<file path="src/rtl/deser_pkg.sv">
// rtl/deser_pkg.sv - shared lane type and word-size helpers for the deserializer
// DESER_PARITY_EN adds one even-parity bit after every lane word.
package deser_pkg;

  typedef enum logic {
    LANE0 = 1'b0,
    LANE1 = 1'b1
  } lane_t;

  localparam int DESER_WIDTH_DEF = 8;

  // Bits received per lane word, including the optional parity bit.
  function automatic int deser_nbits(input int width);
`ifdef DESER_PARITY_EN
    return width + 1;
`else
    return width;
`endif
  endfunction

endpackage

</file>
<file path="src/rtl/deser_if.sv">
// rtl/deser_if.sv - bit-side input bundle and word-side output stream of the deserializer
interface deser_bit_if;
  logic bit_valid;
  logic bit_ready;
  logic bit_sel;
  logic bit_l0;
  logic bit_l1;

  modport master (output bit_valid, bit_sel, bit_l0, bit_l1, input bit_ready);
  modport slave  (input bit_valid, bit_sel, bit_l0, bit_l1, output bit_ready);
endinterface

interface deser_word_if import deser_pkg::*; #(
  parameter int WIDTH = DESER_WIDTH_DEF
);
  logic             out_valid;
  logic             out_ready;
  logic [WIDTH-1:0] out_data;
  logic             out_lane;
  logic             out_perr;

  modport master (output out_valid, out_data, out_lane, out_perr, input out_ready);
  modport slave  (input out_valid, out_data, out_lane, out_perr, output out_ready);
endinterface

</file>
<file path="src/rtl/deser_lane.sv">
// rtl/deser_lane.sv - one lane: LSB-first shift register, bit counter, single-word hold
// DESER_PARITY_EN: the word carries a trailing even-parity bit checked into perr_o.
module deser_lane import deser_pkg::*; #(
  parameter int WIDTH = DESER_WIDTH_DEF
) (
  input  logic             clk,
  input  logic             rst_n,
  input  logic             bit_en_i,
  input  logic             bit_d_i,
  input  logic             pop_i,
  output logic             full_o,
  output logic             last_o,
  output logic [WIDTH-1:0] data_o,
  output logic             perr_o
);
  localparam int NBITS = deser_nbits(WIDTH);
  localparam int CW    = $clog2(NBITS);

  logic [NBITS-1:0] sh_q, sh_d;
  logic [NBITS-1:0] hold_q, hold_d;
  logic [CW-1:0]    cnt_q, cnt_d;
  logic             full_q, full_d;
  logic             done;

  assign last_o = (cnt_q == CW'(NBITS - 1));
  assign done   = bit_en_i && last_o;

  always_comb begin
    sh_d   = sh_q;
    cnt_d  = cnt_q;
    hold_d = hold_q;
    full_d = full_q;
    if (bit_en_i) begin
      sh_d[cnt_q] = bit_d_i;
      cnt_d       = done ? '0 : cnt_q + CW'(1);
    end
    // The top never lets a full lane finish a word, so done and pop never collide.
    if (done) begin
      hold_d = sh_d;
      full_d = 1'b1;
    end else if (pop_i) begin
      full_d = 1'b0;
    end
  end

  always_ff @(posedge clk or negedge rst_n) begin
    if (!rst_n) begin
      sh_q   <= '0;
      hold_q <= '0;
      cnt_q  <= '0;
      full_q <= 1'b0;
    end else begin
      sh_q   <= sh_d;
      hold_q <= hold_d;
      cnt_q  <= cnt_d;
      full_q <= full_d;
    end
  end

  assign full_o = full_q;
  assign data_o = hold_q[WIDTH-1:0];

`ifdef DESER_PARITY_EN
  assign perr_o = ^hold_q;
`else
  assign perr_o = 1'b0;
`endif

endmodule

</file>
<file path="src/rtl/deser_2ch.sv">
// rtl/deser_2ch.sv - two-lane deserializer with round-robin word output stream
// DESER_PARITY_EN selects the parity-checked word format in each lane.
module deser_2ch import deser_pkg::*; #(
  parameter int WIDTH = DESER_WIDTH_DEF
) (
  input  logic         clk,
  input  logic         rst_n,
  deser_bit_if.slave   bit_if,
  deser_word_if.master out_if
);
  logic             full0, full1;
  logic             last0, last1;
  logic             perr0, perr1;
  logic [WIDTH-1:0] data0, data1;
  logic             sel_ready, accept, bit_d;
  logic             out_valid, pop;
  lane_t            grant, grant_q, last_grant_q;
  logic             stall_q;

  // A lane only refuses its final bit while its previous word is still waiting.
  assign sel_ready = rst_n && !(bit_if.bit_sel ? (full1 && last1) : (full0 && last0));
  assign accept    = bit_if.bit_valid && sel_ready;
  assign bit_d     = bit_if.bit_sel ? bit_if.bit_l1 : bit_if.bit_l0;

  assign bit_if.bit_ready = sel_ready;

  deser_lane #(.WIDTH(WIDTH)) u_lane0 (
    .clk      (clk),
    .rst_n    (rst_n),
    .bit_en_i (accept && !bit_if.bit_sel),
    .bit_d_i  (bit_d),
    .pop_i    (pop && (grant == LANE0)),
    .full_o   (full0),
    .last_o   (last0),
    .data_o   (data0),
    .perr_o   (perr0)
  );

  deser_lane #(.WIDTH(WIDTH)) u_lane1 (
    .clk      (clk),
    .rst_n    (rst_n),
    .bit_en_i (accept && bit_if.bit_sel),
    .bit_d_i  (bit_d),
    .pop_i    (pop && (grant == LANE1)),
    .full_o   (full1),
    .last_o   (last1),
    .data_o   (data1),
    .perr_o   (perr1)
  );

  assign out_valid = full0 || full1;
  assign pop       = out_valid && out_if.out_ready;

  // A stalled offer keeps its lane even if the other lane fills meanwhile.
  always_comb begin
    if (stall_q) begin
      grant = grant_q;
    end else if (full0 && full1) begin
      grant = (last_grant_q == LANE0) ? LANE1 : LANE0;
    end else if (full1) begin
      grant = LANE1;
    end else begin
      grant = LANE0;
    end
  end

  always_ff @(posedge clk or negedge rst_n) begin
    if (!rst_n) begin
      stall_q      <= 1'b0;
      grant_q      <= LANE0;
      last_grant_q <= LANE1;
    end else begin
      stall_q <= out_valid && !out_if.out_ready;
      grant_q <= grant;
      if (pop) begin
        last_grant_q <= grant;
      end
    end
  end

  assign out_if.out_valid = out_valid;
  assign out_if.out_lane  = out_valid && (grant == LANE1);
  assign out_if.out_data  = !out_valid ? '0 : ((grant == LANE1) ? data1 : data0);
  assign out_if.out_perr  = out_valid && ((grant == LANE1) ? perr1 : perr0);

endmodule

</file>
<file path="src/flat_wrapper.sv">
// flat-port wrapper written by rule: the top's interface ports become plain ports
module deser_2ch_flat import deser_pkg::*;
#(
  parameter int WIDTH = DESER_WIDTH_DEF
)
  (clk, rst_n, bit_if_bit_valid, bit_if_bit_sel, bit_if_bit_l0, bit_if_bit_l1, bit_if_bit_ready, out_if_out_valid, out_if_out_data, out_if_out_lane, out_if_out_perr, out_if_out_ready);
  deser_bit_if bit_if_i ();
  deser_word_if #(.WIDTH(WIDTH)) out_if_i ();
  input  logic clk;
  input  logic rst_n;
  input wire logic [$bits(bit_if_i.bit_valid)-1:0] bit_if_bit_valid;
  input wire logic [$bits(bit_if_i.bit_sel)-1:0] bit_if_bit_sel;
  input wire logic [$bits(bit_if_i.bit_l0)-1:0] bit_if_bit_l0;
  input wire logic [$bits(bit_if_i.bit_l1)-1:0] bit_if_bit_l1;
  output wire logic [$bits(bit_if_i.bit_ready)-1:0] bit_if_bit_ready;
  output wire logic [$bits(out_if_i.out_valid)-1:0] out_if_out_valid;
  output wire logic [$bits(out_if_i.out_data)-1:0] out_if_out_data;
  output wire logic [$bits(out_if_i.out_lane)-1:0] out_if_out_lane;
  output wire logic [$bits(out_if_i.out_perr)-1:0] out_if_out_perr;
  input wire logic [$bits(out_if_i.out_ready)-1:0] out_if_out_ready;
  assign bit_if_i.bit_valid = bit_if_bit_valid;
  assign bit_if_i.bit_sel = bit_if_bit_sel;
  assign bit_if_i.bit_l0 = bit_if_bit_l0;
  assign bit_if_i.bit_l1 = bit_if_bit_l1;
  assign bit_if_bit_ready = bit_if_i.bit_ready;
  assign out_if_out_valid = out_if_i.out_valid;
  assign out_if_out_data = out_if_i.out_data;
  assign out_if_out_lane = out_if_i.out_lane;
  assign out_if_out_perr = out_if_i.out_perr;
  assign out_if_i.out_ready = out_if_out_ready;
  deser_2ch #(.WIDTH(WIDTH)) u_core (.clk(clk), .rst_n(rst_n), .bit_if(bit_if_i), .out_if(out_if_i));
endmodule
</file>
<file path="config.mk">
export PLATFORM = asap7
export DESIGN_NAME = deser_2ch_flat
export DESIGN_NICKNAME = d
export VERILOG_FILES = /design/src/rtl/deser_pkg.sv /design/src/rtl/deser_if.sv /design/src/rtl/deser_lane.sv /design/src/rtl/deser_2ch.sv /design/src/flat_wrapper.sv
export SDC_FILE = /design/constraint.sdc
export NUM_CORES = 1
export LEC_CHECK = 0
export ABC_AREA = 1
export BUFFER_PORTS_ARGS = -buffer_cell BUFx2_ASAP7_75t_R
export CAP_MARGIN = 20
export CORE_ASPECT_RATIO = 0.8
export CORE_MARGIN = 0.75
export CORE_UTILIZATION = 45
export CORNER = BC
export DETAILED_ROUTE_END_ITERATION = 12
export GPL_TIMING_DRIVEN = 0
export HOLD_SLACK_MARGIN = 3.0
export MAX_ROUTING_LAYER = M5
export SLEW_MARGIN = 20
export SYNTH_ARGS = -nofsm -noshare
export SYNTH_HDL_FRONTEND = slang
export SYNTH_SLANG_ARGS = --single-unit
</file>
<file path="constraint.sdc">
# times in ps, capacitances in fF
create_clock -name clk -period 240 [get_ports clk]
set_input_delay 12 -clock clk [delete_from_list [all_inputs] [get_ports clk]]
set_output_delay 12 -clock clk [all_outputs]
set_load 2 [all_outputs]
</file>
* Word-level counts from Yosys, hierarchy flattened
Index checks and enable logic that the tools add are counted.
** Word-level totals
- Input port bits :: 7
- Bits in registers :: 43
- Logic and storage cells :: 64
** Cells by class
- Add/sub/neg operators :: 2
- Mux-type cells :: 22
- Reduce and logical (&&, ||, !) cells :: 22
- Order comparisons :: 4
- Bitwise logic cells :: 1
- Equal/unequal tests :: 2
** Operators by type and width (count)
- $mux W8 :: 4
- $bwmux W8 :: 2
- $logic_and A1 B1 Y1 :: 16
- $mux W1 :: 12
- $lt A3 B4 Y1 const B :: 2
- $add A3 B1 Y3 const B :: 2
- $demux W1 S3 :: 2
- $eq A3 B3 Y1 const B :: 2
- $ge A3 B1 Y1 const B :: 2
- $mux W3 :: 2
- $reduce_bool A2 Y1 :: 2
- $logic_not A1 Y1 :: 3
- $logic_or A1 B1 Y1 :: 1
- $not A1 Y1 :: 1

* Logic depth before layout (Yosys ltp)
Gate-level depths: netlist of run 1.
- Depth in word-level cells :: 9
- Mapped depth :: 9
- Gate-level depth less buffers :: 8

* Cells and area by module
From an unflattened synthesis of run 1, not the netlist that was laid out.
** Unflattened totals
- Cell total of the unflattened synthesis :: 276
- Area total of the unflattened synthesis :: 38.054 um^2
** By module, submodules not included
- deser_lane (u_core.u_lane0) :: cells an instance 110, area each 15.921 um^2, seq. area each 7.203 um^2, instances 1
- deser_lane (u_core.u_lane1) :: cells an instance 102, area each 15.192 um^2, seq. area each 7.203 um^2, instances 1
- deser_2ch :: cells an instance 64, area each 6.940 um^2, seq. area each 1.137 um^2, instances 1

* Least setup slack after synthesis of run 1
OpenSTA, ideal clock, no wires.
- Kind :: register to register
- Start point :: reg u_core.u_lane0.cnt_q[2]
- End point :: reg u_core.u_lane0.hold_q[0], in the netlist u_core.u_lane0.data_o[0]
- Path buffers :: 1
- Path slack :: 56.7 ps
- Arrival time :: 168.4 ps
- Cell stages (with the launch flop) :: 9
- Cells stage by stage :: DFFASRHQNx1 BUFx4f INVx2 NAND2x2 OAI21x1 NOR3x1 NAND2x2 OAI21x1 NAND2x1
** Between the ends
- Word-level cells in the longest chain between the ends :: 8
** Ends and longest elaborated chain
- from (decl) :: RTL line deser_lane.sv:21 : logic [CW-1:0] cnt_q, cnt_d;
- from (signal assigned) :: RTL line deser_lane.sv:55 : cnt_q <= cnt_d;
- branches (longest 8 deep; another with $lt A3 B4 Y1)
- to (signal assigned) :: RTL line deser_lane.sv:54 : hold_q <= hold_d;
- to (decl) :: RTL line deser_lane.sv:20 : logic [NBITS-1:0] hold_q, hold_d;
Several ways; the timed one is not identified.
A chain may end at the register's enable or synchronous reset.

* Final worst setup path of run 1
- Start point :: reg u_core.u_lane0.full_q, in the netlist u_core.u_lane0.full_o
- End point :: out out_if_out_data[3]
** Between the ends
- Word-level cells in the longest chain between the ends :: 5
** Ends and longest elaborated chain
- from (decl) :: RTL line deser_lane.sv:22 : logic full_q, full_d;
- from (signal assigned) :: RTL line deser_lane.sv:56 : full_q <= full_d;
- $logic_and A1 B1 Y1 :: RTL line deser_2ch.sv:58 : end else if (full0 && full1) begin
- $mux W1 :: RTL line deser_2ch.sv:58
- $mux W1 :: RTL line deser_2ch.sv:56 : if (stall_q) begin
- named net u_core.grant :: RTL line deser_2ch.sv:17 : lane_t grant, grant_q, last_grant_q;
- $mux W8 (2 in series) :: RTL line deser_2ch.sv:83 : assign out_if.out_data = !out_valid ? '0 : ((grant == LANE1) ? data1 : data0);
- to (decl) :: RTL line flat_wrapper.sv:17 : output wire logic [$bits(out_if_i.out_data)-1:0] out_if_out_data;
The timed path passes the listed nets, and every way through them passes these cells.

==> flow_summary.ini, run 1 <==
[detailed_routing]
post_drt_wl_per_cell_um = 1.66
viasPerCell = 6.20
routed-wl-m4_um = 47
drc = 0
num_vias = 2431
wl_m2_um = 310
drtAntennaViolNets = 0
dr.pass1.iters = 3
drtIter0Drc = 70
route.m3.wl_um = 288
wl_um = 651

[sta]
hold_violations = 0
rsz0062_at_grt = no
fin_hold_ws_ps = 5.85
setup_viol = 0
finalCriticalPeriod_ps = 226
tns_ps = 0
slew_violations = 0
post-route-period-util_pct = 94.2
worstMarginPinSlew_ps = 148
fmax_mhz = 4420
clock-skew-final_ps = 3.47
slew_headroom_pct = 53.9

[power_and_ir_drop]
cellLeakagePower_uw = 0.0200
power_density_nw_per_um2 = 31600
irDropWorstVdd_mv = 9.19
pwr-share-seq_pct = 36.1
p_clk_share_pct = 10.4
power_frac_comb_pct = 53.5
p_int_uw = 756
power.switching_uw = 617
swShare_pct = 44.9

[worst_hold_path]
min_to = u_core.u_lane0.data_o[7]
hold_class = input pin to register
min_from = bit_if_bit_l1
min_path_cells = 5

[synthesis]
yosysTopAreaCell = DFFASRHQNx1
ys_types = 29
synth_most_common_cell = DFFASRHQNx1
synth_comb_area_leader = simple AND/OR/NAND/NOR gates
yosys.area_share.simple_pct = 27.0
syn_area_per_cell_um2 = 0.144
synth-compound-area-share_pct = 22.5
yosysTopAreaCellShare_pct = 41.3
synth-xor-area-share_pct = 1.28
synth_seq_area_share_pct = 41.3
synthTopCellsByCount = DFFASRHQNx1, OAI21x1, NAND2x1
synth_seq_cells = 41
synth_fa_ha_area_share_pct = 0
yosys_warnings = 1
syn_inst = 262
synth-async-reset-ratio_pct = 100
synth_area_um2 = 37.6
synth-main-ff-cell = DFFASRHQNx1
ys_top_cells_by_area = DFFASRHQNx1, OAI21x1, NAND2x1

[finish]
nNetsFinal = 338
diodes = 0
drive_gt1_share_pct = 20.8
area_growth_pct = 15.5

[die]
fp.dieW_um = 11.7
die_h_um = 9.68
initial_core_util_pct = 45.5
die-area_um2 = 113
core_um2 = 82.7
io_pins = 19
rows = 30

[status]
status = finished, final reports clean

[cts]
cts_resized = 0
cts_buffer_depth = 2
cts_tree = done
cts_made_buffers = 5
clk_latency_ps = 40
htree_levels = 2
clkTransAtPathRegs_ps = 29
clock_tree.root_cell = BUFx2
numClockSinks = 41

[setup_path]
worstPathRequired_ps = 228
cp.depth = 7
crit_slowest_cell = DFFASRHQNx1
reg2reg_to = u_core.u_lane0.data_o[6]
rr_worst_depth = 8
path_class = register to output pin
critPathBufInv = 2
arrival_ps = 214
start_kind = register
r2r_slack_ps = 36
path_cells = OA21x2, NAND2x1, NAND2x1, BUFx2, AO21x1, AOI21x1, BUFx2
critPathTopFamily = flip-flops
cp_max_fo = 10
r2r-start = u_core.u_lane0.cnt_q[2]
critical_path.max_stage_delay_ps = 56
critPathCaptureType = output pin

[global_routing]
grt_pass1_wl_um = 1090
grt_pass1_vias = 2204
grt_max_degree = 45
grtUsageTotal_pct = 9.95
grt_overflow = 0

[placed_design]
gp_congestion = 0.581
dp_hpwl_um = 484
io_buffers = 16

[run]
max_cap_violations = 0
through the flow:
step | power [uW] | setup slack (ps) | util, % | instances | instance area [um2]
final | 1370 | 14.0 | 52.6 | 392 | 43.5
after global routing | 1430 | 3.72 | 52.6 | 392 | 43.5
after CTS | 1380 | 0.875 | 52.5 | 391 | 43.4
after detailed placement | 1240 | 18.1 | 51.2 | 378 | 42.3
after global placement | 1230 | 21.8 | 51.2 | 378 | 42.3
after floorplan | 1130 | 56.7 | - | 302 | 39.4
placed cells by master (no fill, tap or decap), types with 6 or more instances in the layout:
master and n:
NOR2x1 25, INVx1 23, DFFASRHQNx1 41, AOI21x1 12, BUFx2 31, TIEHIx1 41, OAI21x1 35, AO21x1 29
NAND3x1 16, AND3x1 6, NAND2x1 30
power groups by stage:
| stage | clock [uW] | sequential, uW | combinational (uW) |
|---|---|---|---|
| final | 142 | 496 | 734 |
| after global routing | 154 | 504 | 773 |
| after CTS | 147 | 500 | 732 |
| after detailed placement | 0 | 508 | 727 |
| after global placement | 0 | 506 | 722 |
| after floorplan | 0 | 494 | 641 |
final cells by class:
cell class                      count  area (um2)
Buffer                             16        1.71
Clock buffer                        6       0.539
Clock inverter                      2       0.160
Fill cell                         443        39.2
Inverter                           26        1.20
Multi-Input combinational cell    177        19.1
Sequential cell                    41        15.5
Tap cell                           60        1.75
Tie cell                           42        1.84
Timing Repair Buffer               22        1.62
flip-flops by register name, indices dropped and copies added (netlist names):
| name | cells |
|---|---|
| u_core.u_lane0.data_o | 8 |
| u_core.u_lane1.sh_q | 7 |
| u_core.u_lane0.full_o | 1 |
| u_core.u_lane1.full_o | 1 |
| u_core.u_lane1.data_o | 8 |
| u_core.u_lane0.cnt_q | 3 |
| u_core.u_lane0.sh_q | 7 |
| u_core.stall_q | 1 |
| u_core.u_lane1.cnt_q | 3 |
| u_core.grant_q | 1 |
| u_core.last_grant_q | 1 |
worst reg2reg max path: cells and delay by family, from the launching register on:
family,cells,stage delay [ps]
DFF,1,45
AOI/OAI and AO/OA,2,33
and+or+nand+nor,4,77
buffers and inverters,2,38
how the worst max path moves through the flow:
stage,startpoint,end,slack [ps]
finish,u_core.u_lane0.full_o,out_if_out_data[3],14
global placement,rst_n,u_core.u_lane0.data_o[4],22
detailed placement,rst_n,u_core.u_lane0.data_o[4],18
floorplan,u_core.u_lane0.cnt_q[2],u_core.u_lane0.data_o[0],57
CTS,u_core.u_lane1.full_o,out_if_out_data[7],0.9
global route,u_core.u_lane0.full_o,out_if_out_data[0],4
timing repair:
action                     4_1_cts  5_1_grt
hold endpoints to repair        42        0
setup endpoints to repair        0        8
hold buffers                     5        0
setup buffers                    0        1
metal layers:
| metal | vias to the layer above | GRT usage [%] | share of wire [%] |
|---|---|---|---|
| M7 | - | - | 0 |
| M6 | 0 | - | 0 |
| M5 | 0 | 1.27 | 0.61 |
| M4 | 7 | 2.23 | 7.2 |
| M3 | 86 | 13.6 | 44 |
| M2 | 1394 | 20.4 | 48 |
| M1 | 944 | - | - |
logic make-up after synthesis:
family | after synthesis
simple gates | 94
compound gates | 80
buf+inv | 42
flops | 41
xor+xnor | 3
other cells | 2
(Power assumes the default switching activity.)
==> inputs of run 2 (changes only) <==
Settings changed: SYNTH_HIERARCHICAL set to 1, SYNTH_MINIMUM_KEEP_SIZE set to 0.
==> run 2 against run 1 <==
Global-route usage down 0.29 points. Hold slack worse by 0.71 ps. Setup slack worse by 5.0 ps. Flip-flop and latch count unchanged. Largest power group unchanged. Count of clock-buffer cells in the layout up 2. Critical path type is now register to register. Synthesized cell count up 5.3%. Non-clock buffer count up 13. Clock skew up 0.70 ps.
==> flow_summary.ini, run 2 <==
[status]
status = finished, final reports clean

[synthesis]
syn_area_per_cell_um2 = 0.138
synth_most_common_cell = INVx1
yosys.area_share.simple_pct = 27.0
synth-compound-area-share_pct = 19.7
synth-xor-area-share_pct = 1.26
syn_inst = 276
ys_top_cells_by_area = DFFASRHQNx1, OAI21x1, AOI21x1
synth_seq_cells = 41
synthTopCellsByCount = INVx1, DFFASRHQNx1, OAI21x1
synth_fa_ha_area_share_pct = 0
synth_area_um2 = 38.1
synth-main-ff-cell = DFFASRHQNx1
yosysTopAreaCellShare_pct = 40.8
synth_comb_area_leader = simple AND/OR/NAND/NOR gates
yosys_warnings = 35
yosysTopAreaCell = DFFASRHQNx1
ys_types = 26
synth-async-reset-ratio_pct = 100
synth_seq_area_share_pct = 40.8

[placed_design]
gp_congestion = 0.616
post-place-cells = 392
pre_cts_ws_ps = -22.8
io_buffers = 18
dp_hpwl_um = 485

[global_routing]
grt_max_degree = 43
grt_pass1_wl_um = 1080
grt_pass1_vias = 2214
grtUsageTotal_pct = 9.66
grt_overflow = 0

[run]
max_cap_violations = 0

[detailed_routing]
post_drt_wl_per_cell_um = 1.54
drtIter0Drc = 38
drc = 0
num_vias = 2408
drtAntennaViolNets = 0
wl_um = 651
viasPerCell = 5.71
dr.pass1.iters = 4

[finish]
drive_gt1_share_pct = 29.3
multi_input_comb_area_um2 = 18.5
most-common-layout-cells = INVx1, DFFASRHQNx1, TIEHIx1
nNetsFinal = 368
fin_cells = 422
seqCellArea_um2 = 15.5
final_common_cell = INVx1
n_fill_cell = 497
area_growth_pct = 20.7
diodes = 0

[sta]
slew_violations = 0
fin_hold_ws_ps = 5.14
rsz0062_at_grt = no
worstMarginPinSlew_ps = 150
tns_ps = 0
slew_headroom_pct = 53.2
hold_violations = 0
fmax_mhz = 4330
post-route-period-util_pct = 96.2
setup_ws_ps = 9.00
finalCriticalPeriod_ps = 231
clock-skew-final_ps = 4.18
setup_viol = 0

[cts]
clkTransAtPathRegs_ps = 29
cts_made_buffers = 5
cts_tree = done
htree_levels = 2
clk_latency_ps = 40
cts_buffer_depth = 2
clock_tree.root_cell = BUFx2
numClockSinks = 41

[worst_hold_path]
hold_class = input pin to async pin

[die]
core_um2 = 83.1
io_pins = 19
rows = 30
die-area_um2 = 115
fp.dieW_um = 11.8
initial_core_util_pct = 45.8
die_h_um = 9.73

[setup_path]
path_cells = BUFx6f, NOR2x2, AND2x2, AOI21x1, OAI21x1, NOR3x1, BUFx6f, INVx1, NOR2x1, NAND3x1, NAND2x1, AOI21x1
crit_slowest_cell = DFFASRHQNx1
r2r-start = u_core/u_lane0/cnt_q[1]
worstPathRequired_ps = 267
rr_worst_depth = 12
critPathTopFamily = simple AND/OR/NAND/NOR gates
r2r_slack_ps = 9
path_class = register to register
critPathBufInv = 3
reg2reg_to = u_core/u_lane0/data_o[5]
arrival_ps = 258
critical_path.max_stage_delay_ps = 46
start_kind = register
cp_max_fo = 7
critPathCaptureType = register

[power_and_ir_drop]
pwr-share-seq_pct = 32.5
cellLeakagePower_uw = 0.0238
p_int_uw = 877
swShare_pct = 43.2
power_density_nw_per_um2 = 33700
irDropWorstVdd_mv = 9.50
power.switching_uw = 668
power_frac_comb_pct = 56.0
p_clk_share_pct = 11.4
==> run 2: cell types whose count changed in the layout (fill, tap and decap cells not counted), sizes merged, moves of 2 or more <==
cell   previous run  this run
INV              28        54
BUF              44        59
OA21              3         1
AO21             29        10
NAND3            16         6
NOR2             28        32
AND3              6         1
AOI21            12        25
NOR3              3         8
OAI21            35        31
OR2               1         8
AND2              6         8
==> run 2: worst max-delay path by stage <==
stage	startpoint	end	slack (ps)	depth (start not counted)
floorplan	u_core/u_lane0/cnt_q[2]	u_core/u_lane1/data_o[0]	1	10
global placement	u_core/u_lane0/cnt_q[2]	u_core/u_lane1/data_o[0]	-23	10
detailed placement	u_core/u_lane0/cnt_q[2]	u_core/u_lane1/data_o[0]	-23	10
CTS	u_core/u_lane0/cnt_q[0]	u_core/u_lane0/data_o[5]	2	12
global route	u_core/u_lane0/cnt_q[1]	u_core/u_lane0/data_o[6]	1	12
finish	u_core/u_lane0/cnt_q[1]	u_core/u_lane0/data_o[5]	9	12
==> run 2: power groups by stage <==
stage                     sequential [uW]  clock (uW)  combinational [uW]
after global placement                526           0                 789
after CTS                             504         179                 843
after floorplan                       517           0                 686
final                                 503         177                 866
after global routing                  510         186                 912
after detailed placement              527           0                 795
==> run 2: cell families after synthesis <==
| logic type | count (synthesis) |
|---|---|
| AND/OR/NAND/NOR | 95 |
| buffers and inverters | 65 |
| flip-flops | 41 |
| XOR/XNOR | 3 |
| AO/OA/AOI/OAI | 67 |
| other | 5 |
==> run 2: stage by stage <==
stage / utilization (%) / power [uW] / cell area (um2)
2_1_floorplan: - / 1200 / 39.7
3_3_place_gp: 51.5 / 1320 / 42.8
3_5_place_dp: 51.5 / 1320 / 42.8
4_1_cts: 54.4 / 1530 / 45.2
5_1_grt: 55.2 / 1610 / 45.9
6_report: 55.2 / 1550 / 45.9
==> run 2: repair_timing <==
item,in CTS,in global routing
hold buffers,3,0
gates resized for setup,5,1
hold endpoints to repair,34,0
setup buffers,11,8
pin swaps,6,6
endpoints found under the setup margin,32,25
==> run 2: layout make-up <==
class                           instances  area share [%]
Sequential cell                        41            33.9
Inverter                               54            5.53
Clock buffer                            8            1.97
Tap cell                               60            3.81
Timing Repair Buffer                   40            7.08
Buffer                                 11            3.40
Tie cell                               43            4.10
Multi-Input combinational cell        165            40.3
==> run 2: per-layer routing <==
| metal | vias to the layer above | wire length [um] | track usage [%] |
|---|---|---|---|
| M7 | - | 0 | - |
| M6 | 0 | 0 | - |
| M5 | 0 | 8 | 1.51 |
| M4 | 11 | 39 | 1.84 |
| M3 | 81 | 280 | 13.0 |
| M2 | 1350 | 322 | 20.3 |
| M1 | 966 | - | - |
==> inputs of run 3 (changes only) <==
Settings changed: SETUP_SLACK_MARGIN set to 15.0.
==> run 3 against run 2 <==
Setup slack gained 9.0 ps. Final cell count rose by 2.6%. Via count rose by 1.7%. Maximum frequency up 4.1%. Die area did not move. Hold slack lost 2.9 ps. Non-clock buffer count up 11. Sequential share of layout area fell by 1.0 points. Global-route usage is 0.091 points lower. Utilization up 1.7 points. Combinational power is 2.8% higher. Critical endpoint is now u_core/u_lane0/data_o[2].
==> flow_summary.ini, run 3 (synthesis results as in run 2) <==
[status]
status = finished, final reports clean

[setup_path]
critical_path.max_stage_delay_ps = 45
critPathTopFamily = simple AND/OR/NAND/NOR gates
r2r-start = u_core/u_lane1/cnt_q[1]
path_cells = BUFx6f, NOR2x2, AND2x2, AOI21x1, OAI21x1, NOR3x1, BUFx6f, NAND2x2, NOR2x2, BUFx12f, OAI21x1, NAND2x2
worstPathRequired_ps = 267
crit_slowest_cell = DFFASRHQNx1
crit_path_end = u_core/u_lane0/data_o[2]
cp.depth = 12
r2r_slack_ps = 18
worstSetupStartpoint = u_core/u_lane1/cnt_q[1]
reg2reg_to = u_core/u_lane0/data_o[2]
rr_worst_depth = 12
critPathCaptureType = register
start_kind = register
arrival_ps = 249
cp_max_fo = 9
critPathBufInv = 3
path_class = register to register

[detailed_routing]
dr.pass1.iters = 2
drc = 0
num_vias = 2449
drtAntennaViolNets = 0
viasPerCell = 5.66
wl_um = 641
drtIter0Drc = 50
post_drt_wl_per_cell_um = 1.48

[placed_design]
dp_hpwl_um = 476
placed_area_um2 = 43.0
io_buffers = 18
gp_congestion = 0.604

[die]
die-area_um2 = 115
core_um2 = 83.1
die_h_um = 9.73
io_pins = 19
initial_core_util_pct = 45.8
fp.dieW_um = 11.8
rows = 30

[finish]
final_common_cell = INVx1
area_growth_pct = 24.3
diodes = 0
nNetsFinal = 379
final_core_util_pct = 56.9
most-common-layout-cells = INVx1, DFFASRHQNx1, TIEHIx1
design_area_um2 = 47.3
drive_gt1_share_pct = 33.2
n_fill_cell = 482

[global_routing]
grtUsageTotal_pct = 9.57
grt_overflow = 0
grt_pass1_vias = 2212
grt_pass1_wl_um = 1080
grt_max_degree = 43

[sta]
fin_hold_ws_ps = 2.26
slew_headroom_pct = 54.7
fmax_mhz = 4500
worstMarginPinSlew_ps = 145
tns_ps = 0
rsz0062_at_grt = yes
setup_viol = 0
clock-skew-final_ps = 3.34
post-route-period-util_pct = 92.5
slew_violations = 0
hold_violations = 0
finalCriticalPeriod_ps = 222

[cts]
numClockSinks = 41
clkTransAtPathRegs_ps = 28
cts_made_buffers = 5
cts_buffer_depth = 2
cts_tree = done
clock_tree.root_cell = BUFx2
clk_latency_ps = 39
htree_levels = 2

[power_and_ir_drop]
power_density_nw_per_um2 = 33100
cellLeakagePower_uw = 0.0258
power_uw = 1570
irDropWorstVdd_mv = 11.0

[run]
max_cap_violations = 0

[worst_hold_path]
hold_class = input pin to async pin
run 3: cell types whose count changed in the layout (fill, tap and decap cells not counted), sizes merged:
cell / delta
BUF: +11
run 3: area by class of cell:
cell class              count  area (um2)  share of cell area [%]
plain buffers              11        1.62                    3.42
inverters                  54        2.64                    5.58
flip-flops and latches     41        15.5                    32.9
repair buffers             51        4.32                    9.12
multi-input cells         165        18.7                    39.4
tie cells                  43        1.88                    3.98
clock buffers               8       0.904                    1.91
well taps                  60        1.75                    3.70
run 3: how the worst min path moves through the flow:
stage / depth (start not counted) / slack, ps / startpoint / end
after floorplan: 0 / -14 / rst_n / u_core/last_grant_q
after detailed placement: 3 / 33 / out_if_out_ready / u_core/stall_q
after global routing: 2 / 7 / rst_n / u_core/u_lane0/data_o[6]
after global placement: 3 / 33 / out_if_out_ready / u_core/stall_q
final: 2 / 2 / rst_n / u_core/u_lane0/data_o[6]
after CTS: 4 / 7 / out_if_out_ready / u_core/u_lane1/full_o
run 3: through the flow:
step,setup slack [ps],instances
floorplan,2.68,314
global placement,-21.6,392
finish,18.0,433
CTS,12.9,421
global route,8.79,433
detailed placement,-21.1,392
run 3: layer usage:
| metal | wire length, um | GRT usage, % | share of wire [%] | up-vias |
|---|---|---|---|---|
| M7 | 0 | - | 0 | - |
| M6 | 0 | - | 0 | 0 |
| M5 | 6 | 1.30 | 0.94 | 0 |
| M4 | 45 | 1.88 | 7.0 | 8 |
| M3 | 273 | 12.2 | 43 | 87 |
| M2 | 315 | 21.1 | 49 | 1366 |
| M1 | - | - | - | 988 |
run 3: power by group:
| group | switching, uW | leakage [uW] | internal, uW |
|---|---|---|---|
| Clock | 85.2 | 0.000718 | 89.8 |
| Sequential | 68.2 | 0.00491 | 435 |
| Combinational | 524 | 0.0202 | 366 |
| Total | 677 | 0.0258 | 891 |
run 3: timing repair:
action,in CTS,in global routing
endpoints found under the hold margin,40,1
resized for setup,6,7
setup buffers,18,11
hold buffers,3,1
pin swaps,21,15
endpoints found under the setup margin,42,41
